File: src/rtl/mem_wb_stage.sv
// MEM/WB pipeline stage: drives a handshaked data-memory port, stalls upstream while a
// transfer is outstanding, and flags misaligned accesses and memory timeouts.
module mem_wb_stage #(
    parameter int unsigned TIMEOUT = 15
) (
    input  logic        clk,
    input  logic        rst_n,

    input  logic [31:0] EX_MEM_ALUResult,
    input  logic [31:0] EX_MEM_RtData,
    input  logic [4:0]  EX_MEM_WriteReg,
    input  logic        EX_MEM_RegWrite,
    input  logic        EX_MEM_MemWrite,
    input  logic        EX_MEM_MemtoReg,
    input  logic        EX_MEM_MemRead,

    output logic        mem_req,
    output logic        mem_we,
    output logic [31:0] mem_addr,
    output logic [31:0] mem_wdata,
    input  logic        mem_ready,
    input  logic [31:0] mem_rdata,

    output logic [31:0] MEM_WB_ReadData,
    output logic [31:0] MEM_WB_ALUResult,
    output logic [4:0]  MEM_WB_WriteReg,
    output logic        MEM_WB_RegWrite,
    output logic        MEM_WB_MemtoReg,

    output logic        stall,
    output logic        misalign_err,
    output logic        mem_timeout
);

    typedef enum logic [0:0] {Idle, Access} state_t;

    // Abort fires on the last permitted wait cycle, so mem_req is high for TIMEOUT cycles.
    localparam logic [7:0] TimeoutLast = 8'(TIMEOUT - 1);

    state_t     state;
    logic [7:0] cnt;
    logic       access;
    logic       store;
    logic       aligned;
    logic       timeout_hit;

    always_comb begin
        access      = EX_MEM_MemRead | EX_MEM_MemWrite;
        store       = EX_MEM_MemWrite;
        aligned     = (EX_MEM_ALUResult[1:0] == 2'b00);
        timeout_hit = (cnt >= TimeoutLast);
    end

    always_comb begin
        stall = 1'b0;
        if (rst_n) begin
            case (state)
                Idle:    stall = access & aligned;
                Access:  stall = ~mem_ready & ~timeout_hit;
                default: stall = 1'b0;
            endcase
        end
    end

    always_ff @(posedge clk or negedge rst_n) begin
        if (!rst_n) begin
            state            <= Idle;
            cnt              <= 8'd0;
            mem_req          <= 1'b0;
            mem_we           <= 1'b0;
            mem_addr         <= 32'd0;
            mem_wdata        <= 32'd0;
            MEM_WB_ReadData  <= 32'd0;
            MEM_WB_ALUResult <= 32'd0;
            MEM_WB_WriteReg  <= 5'd0;
            MEM_WB_RegWrite  <= 1'b0;
            MEM_WB_MemtoReg  <= 1'b0;
            misalign_err     <= 1'b0;
            mem_timeout      <= 1'b0;
        end else begin
            misalign_err <= 1'b0;
            mem_timeout  <= 1'b0;
            case (state)
                Idle: begin
                    if (!access) begin
                        MEM_WB_ReadData  <= 32'd0;
                        MEM_WB_ALUResult <= EX_MEM_ALUResult;
                        MEM_WB_WriteReg  <= EX_MEM_WriteReg;
                        MEM_WB_RegWrite  <= EX_MEM_RegWrite;
                        MEM_WB_MemtoReg  <= EX_MEM_MemtoReg;
                    end else if (aligned) begin
                        state           <= Access;
                        cnt             <= 8'd0;
                        mem_req         <= 1'b1;
                        mem_we          <= store;
                        mem_addr        <= EX_MEM_ALUResult;
                        mem_wdata       <= EX_MEM_RtData;
                        MEM_WB_RegWrite <= 1'b0;
                    end else begin
                        MEM_WB_RegWrite <= 1'b0;
                        misalign_err    <= 1'b1;
                    end
                end
                Access: begin
                    if (mem_ready) begin
                        // Upstream was held, so EX/MEM still carries this instruction.
                        state            <= Idle;
                        mem_req          <= 1'b0;
                        MEM_WB_ReadData  <= store ? 32'd0 : mem_rdata;
                        MEM_WB_ALUResult <= EX_MEM_ALUResult;
                        MEM_WB_WriteReg  <= EX_MEM_WriteReg;
                        MEM_WB_RegWrite  <= EX_MEM_RegWrite & ~store;
                        MEM_WB_MemtoReg  <= EX_MEM_MemtoReg & ~store;
                    end else if (timeout_hit) begin
                        state           <= Idle;
                        mem_req         <= 1'b0;
                        MEM_WB_RegWrite <= 1'b0;
                        mem_timeout     <= 1'b1;
                    end else begin
                        MEM_WB_RegWrite <= 1'b0;
                        if (cnt != 8'hFF) begin
                            cnt <= cnt + 8'd1;
                        end
                    end
                end
                default: state <= Idle;
            endcase
        end
    end

endmodule

File: config.mk
export PLATFORM = ihp-sg13g2
export DESIGN_NAME = mem_wb_stage
export DESIGN_NICKNAME = d
export VERILOG_FILES = /design/src/rtl/mem_wb_stage.sv
export SDC_FILE = /design/constraint.sdc
export NUM_CORES = 1
export LEC_CHECK = 0
export BUFFER_PORTS_ARGS = -buffer_cell sg13g2_buf_2
export CORE_MARGIN = 25
export CORE_UTILIZATION = 53
export CTS_CLUSTER_DIAMETER = 40
export DETAILED_ROUTE_END_ITERATION = 10
export PLACE_DENSITY_LB_ADDON = 0.1
export SLEW_MARGIN = 20
export SYNTH_ARGS = -nofsm -noshare
export SYNTH_HDL_FRONTEND = slang
export SYNTH_SLANG_ARGS = --single-unit
File: constraint.sdc
create_clock -name clk -period 1.48 [get_ports clk]
set_input_delay 0.296 -clock clk [delete_from_list [all_inputs] [get_ports clk]]
set_output_delay 0.296 -clock clk [all_outputs]
set_load 0.02 [all_outputs]
==> results of run 1 <==
[synth_stat cells]
cell      count  area [sq um]
nand2b_1      1          9.07
nor2b_1       2          18.1
a22oi_1       3          32.5
nor3_2        1          16.3
nand2_2       1          10.9
a21oi_1       2          18.1
buf_4         8           116
buf_2         1          9.07
nand2_1       4          29.0
nand3_1      37           336
o21ai_1      35           318
dfrbpq_1    148          7250
inv_2         1          7.26
nor2b_2       1          12.7
buf_8         8           189
buf_16        4           181
and4_1        1          14.5
inv_1        36           196
and2_1        9          81.6
nor4_2        1          21.8
mux2_1      101          1830
nor2_1        3          21.8
nor2_2        1          10.9
buf_1         3          21.8
nor3_1        2          18.1
[per-stage QoR]
step / util, % / instance area (sq um) / worst slack [ns]
global route: 74.0 / 14700 / 0.000454
CTS: 73.7 / 14700 / 0.0136
global placement: 65.8 / 13100 / 0.183
detailed placement: 65.8 / 13100 / 0.175
finish: 74.0 / 14700 / 0.0877
floorplan: - / 10800 / 0.339
[critical path: stages (launching register included)]
cell and delay (ns):
dfrbpq_2 0.18, nor4_2 0.17, nand3_1 0.14, nand2_2 0.05
and2_1 0.10, buf_8 0.08
[power breakdown]
group	switching (mW)	internal [mW]	total, mW
Combinational	0.955	0.847	1.80
Sequential	0.254	6.31	6.56
Clock	1.37	3.22	4.59
Total	2.57	10.4	13.0
[layout make-up]
class                      count  area (sq um)
sequential                   148          7260
fill                         799          5170
timing repair buffer         323          2870
multi-input combinational    205          2810
clock buffer                  49          1500
inverter                      37           203
clock inverter                12          65.3
[flip-flops by register name, summed over array words and instances (netlist names)]
signal / flops
MEM_WB_ALUResult: 32
MEM_WB_ReadData: 32
mem_addr: 32
mem_wdata: 32
cnt: 8
MEM_WB_WriteReg: 5
MEM_WB_MemtoReg: 1
MEM_WB_RegWrite: 1
mem_req: 1
mem_timeout: 1
mem_we: 1
misalign_err: 1
state: 1
[final timing paths]
kind                            slack, ns  cells after the start          start              endpoint
worst max-delay path                 0.09                      5         cnt[4]                 stall
worst min-delay path                  0.1                      3  mem_rdata[15]   MEM_WB_ReadData[15]
worst max register to register       0.31                      6          state         mem_wdata[25]
worst min register to register       0.28                      1    mem_addr[0]           mem_addr[0]
max in group asynchronous            0.76                      3          rst_n  MEM_WB_ALUResult[20]
min in group asynchronous            0.32                      2          rst_n   MEM_WB_ReadData[28]
[cells by family (layout without fill, tap and decap cells)]
logic type             after synthesis  count (layout)  synth area share, %
buffers and inverters               61             421                 6.69
AND/OR/NAND/NOR                     64              64                 5.58
flip-flops                         148             148                 67.3
AO/OA/AOI/OAI                       40              40                 3.42
multiplexers                       101             101                 17.0
[routing by layer]
layer / vias to the layer above / wire [um]
Metal1: 2257 / -
Metal2: 1889 / 13500
Metal3: 74 / 11100
Metal4: 0 / 589
Metal5: - / 0
[repair_timing]
item / 4_1_cts / 5_1_grt
pin swaps: 1 / 4
setup buffers: 1 / 4
resized for setup: 1 / 5
setup endpoints to repair: 1 / 1
==> impl_metrics.ini, run 1 <==
[floorplanning]
coreArea_sq_um = 19900
start_util_pct = 54.2
die_height_um = 193
taps = 0
ios = 248
die_w_um = 193
num_rows = 37
die_area_sq_um = 37100

[global_routing]
overflow = 0
grtUsagemetal3_pct = 14.2
grt-busiest-layer = Metal2
grt_max_degree = 17
grt_use_total_pct = 9.02
grt_use_metal4_pct = 0.328
grt_pass1_vias = 4681
grt_antenna_before_repair = 0
grt_pass1_wl_um = 36400
metal2_usage_pct = 22.5

[timing]
fin_setup_tns_ns = 0
fin_crit_sh_pct = 94.1
hold_viol_final = 0
drv_fanout = 1
fmax_mhz = 718
worstMarginPinSlew_ns = 0.241
hold_slack_ns = 0.0961
finalSetupViolCount = 0
rsz0062_at_grt = false
slew_viol_final = 0
max_slew_margin_pct = 90.4
skew_ns = 0.00653
period_needed_ns = 1.39

[drt]
first_iter_violations = 227
first_pass_iters = 4
viasPerCell = 5.45
post-route-drc-count = 0
wl_per_cell_um = 32.6
antenna_left = 0
wl_um = 25200
num_vias = 4220

[power]
leakagePower_nw = 459
powerDensity_nw_per_um2 = 881
ir_drop_uv = 13300
total_power_mw = 13.0

[clock_tree]
cts_root_buffer = buf_8
cts.path.max_buffers = 3
clock_latency_ns = 0.37
path_clk_slew_ns = 0.02
ctsHtreeMaxLevel = 5
clkSinkCount = 148
cts_made_buffers = 49
cts_tree = done
holdBufCountCts = 0

[synthesis]
synth.cell_area_sq_um = 10800
synthCells = 414
syn_nets = 522
synth-seq-area-share_pct = 67.3
avgSynthCellArea_sq_um = 26.0
ys_types = 25
ys_ff_latch = 148
ys_warn_count = 1

[finish]
stdcell_count = 774
layout.nets = 872
areaGrowthSynthToFinish_pct = 36.5
layout_common_cells = buf_2, dfrbpq_1, mux2_1
final_common_cell = buf_2
drive_gt1_share_pct = 42.6
antenna_cells = 0

[place]
port-buffer-count = 247
gp_congestion = 0.584
dp_hpwl_um = 20300
dp_cells = 708

[worst_setup_path]
worst_setup_path_end_kind = output pin
cp.arrival_ns = 1.10
path_class = flip-flop to output pin
worstSetupStartpointType = flip-flop
crit_required_ns = 1.18
path_max_fanout = 2

[min_path]
hold_path.class = primary input to flip-flop

[status]
violations = max-fanout violations
status = finished with violations

[flow_run]
maxCapViolCount = 0
Note: power is estimated with default switching activity, not from simulation.
==> run 2, diff against run 1 <==
--- a/config.mk
+++ b/config.mk
@@ -7,7 +7,8 @@
 export LEC_CHECK = 0
 export BUFFER_PORTS_ARGS = -buffer_cell sg13g2_buf_2
 export CORE_MARGIN = 25
-export CORE_UTILIZATION = 53
+export CORE_UTILIZATION = 54
+export CTS_BUF_LIST = sg13g2_buf_4
 export CTS_CLUSTER_DIAMETER = 40
 export DETAILED_ROUTE_END_ITERATION = 10
 export PLACE_DENSITY_LB_ADDON = 0.1
==> impl_metrics.ini, run 2 (same netlist as run 1, synthesis figures left out) <==
[status]
status = finished with violations
violations = max-fanout violations

[timing]
period_needed_ns = 1.45
fin_crit_sh_pct = 97.9
timing.final.ws_setup_ns = 0.0318
finalSetupViolCount = 0
max_slew_margin_pct = 85.9
drv_fanout = 1
fmax_mhz = 691
fin_setup_tns_ns = 0
skew_ns = 0.0132
worstMarginPinSlew_ns = 0.354
hold_viol_final = 0
rsz0062_at_grt = true
slew_viol_final = 0
hold_slack_ns = 0.0819

[drt]
num_vias = 4219
dr_wl_metal4_um = 329
wl_per_cell_um = 32.2
antenna_left = 0
first_pass_iters = 4
first_iter_violations = 244
wl_um = 24800
wl_metal3_um = 11100
post-route-drc-count = 0
viasPerCell = 5.47
wl_metal2_um = 13400

[clock_tree]
ctsHtreeMaxLevel = 5
cts_tree = done
cts_made_buffers = 49
path_clk_slew_ns = 0.04
cts.path.max_buffers = 3
cts_root_buffer = buf_4
clkSinkCount = 148
clock_latency_ns = 0.38

[worst_setup_path]
cp.arrival_ns = 1.15
path_max_fanout = 6
path_class = flip-flop to output pin
crit_required_ns = 1.18
worst_setup_path_end_kind = output pin
worstSetupStartpointType = flip-flop

[global_routing]
grt_max_degree = 17
overflow = 0
grt_use_total_pct = 8.97
grt_pass1_wl_um = 35900
grt_antenna_before_repair = 0
grt_pass1_vias = 4578

[place]
gp_congestion = 0.587
dp_hpwl_um = 20200
port-buffer-count = 247
place_ws_ns = 0.123
dpl_cell_area_sq_um = 13200

[finish]
layout.nets = 869
design_area_sq_um = 14000
nFillCells = 847
drive_gt1_share_pct = 42.3
layout_common_cells = buf_2, dfrbpq_1, mux2_1
antenna_cells = 0
areaGrowthSynthToFinish_pct = 30.0
final_common_cell = buf_2

[floorplanning]
num_rows = 36
die_area_sq_um = 36600
start_util_pct = 56.3
coreArea_sq_um = 19100
taps = 0
ios = 248
die_height_um = 191
die_w_um = 191

[power]
powerDensity_nw_per_um2 = 759
ir_drop_uv = 6860
total_power_mw = 10.6
leakagePower_nw = 423

[min_path]
hold_path.class = primary input to flip-flop

[flow_run]
maxCapViolCount = 0
run 2: worst max-delay path: stages, from the launching register on:
cell and delay, ns:
dfrbpq_2 0.23, nor3_2 0.16, nand2b_1 0.13, nand2_2 0.06, and2_1 0.11, buf_8 0.08
run 2: area by class of cell:
| class | count | area, sq um | area share (%) |
|---|---|---|---|
| multi-input combinational | 205 | 2810 | 20.0 |
| clock inverter | 12 | 65.3 | 0.466 |
| inverter | 37 | 203 | 1.45 |
| sequential | 148 | 7250 | 51.8 |
| timing repair buffer | 320 | 2960 | 21.2 |
| clock buffer | 49 | 711 | 5.08 |
run 2: worst paths after layout:
kind | from | endpoint | slack (ns) | cells past startpoint
hold / removal | mem_rdata[9] | MEM_WB_ReadData[9] | 0.08 | 3
hold reg to reg | mem_addr[1] | mem_addr[1] | 0.28 | 1
setup / recovery | state | stall | 0.03 | 5
max in group asynchronous | rst_n | mem_addr[17] | 0.80 | 3
setup reg to reg | state | MEM_WB_ReadData[10] | 0.26 | 6
min in group asynchronous | rst_n | mem_req | 0.29 | 2
run 2: what timing repair did:
action                                  in CTS  in global routing
pin swaps                                    4                  2
gates resized for setup                      3                  1
hold buffers                                 0                  0
cloned                                       0                  0
endpoints found under the setup margin       1                  1
setup buffers                                2                  1
run 2: metal layers:
metal / GRT usage (%) / up-vias / share of wire (%)
Metal1: - / 2234 / -
Metal5: 0 / - / 0
Metal4: 0 / 0 / 1.3
Metal3: 14.5 / 51 / 45
Metal2: 22.2 / 1934 / 54
run 2: report_power, final:
group / internal (mW) / switching (mW) / total (mW)
clock: 1.23 / 1.03 / 2.26
combinational: 0.871 / 0.954 / 1.83
sequential: 6.29 / 0.246 / 6.54
run 2: metrics by stage:
stage,util [%],std cells
final,73.2,771
after global routing,73.2,771
after CTS,73.1,770
after detailed placement,68.9,707
after global placement,68.8,705
after floorplan,-,414
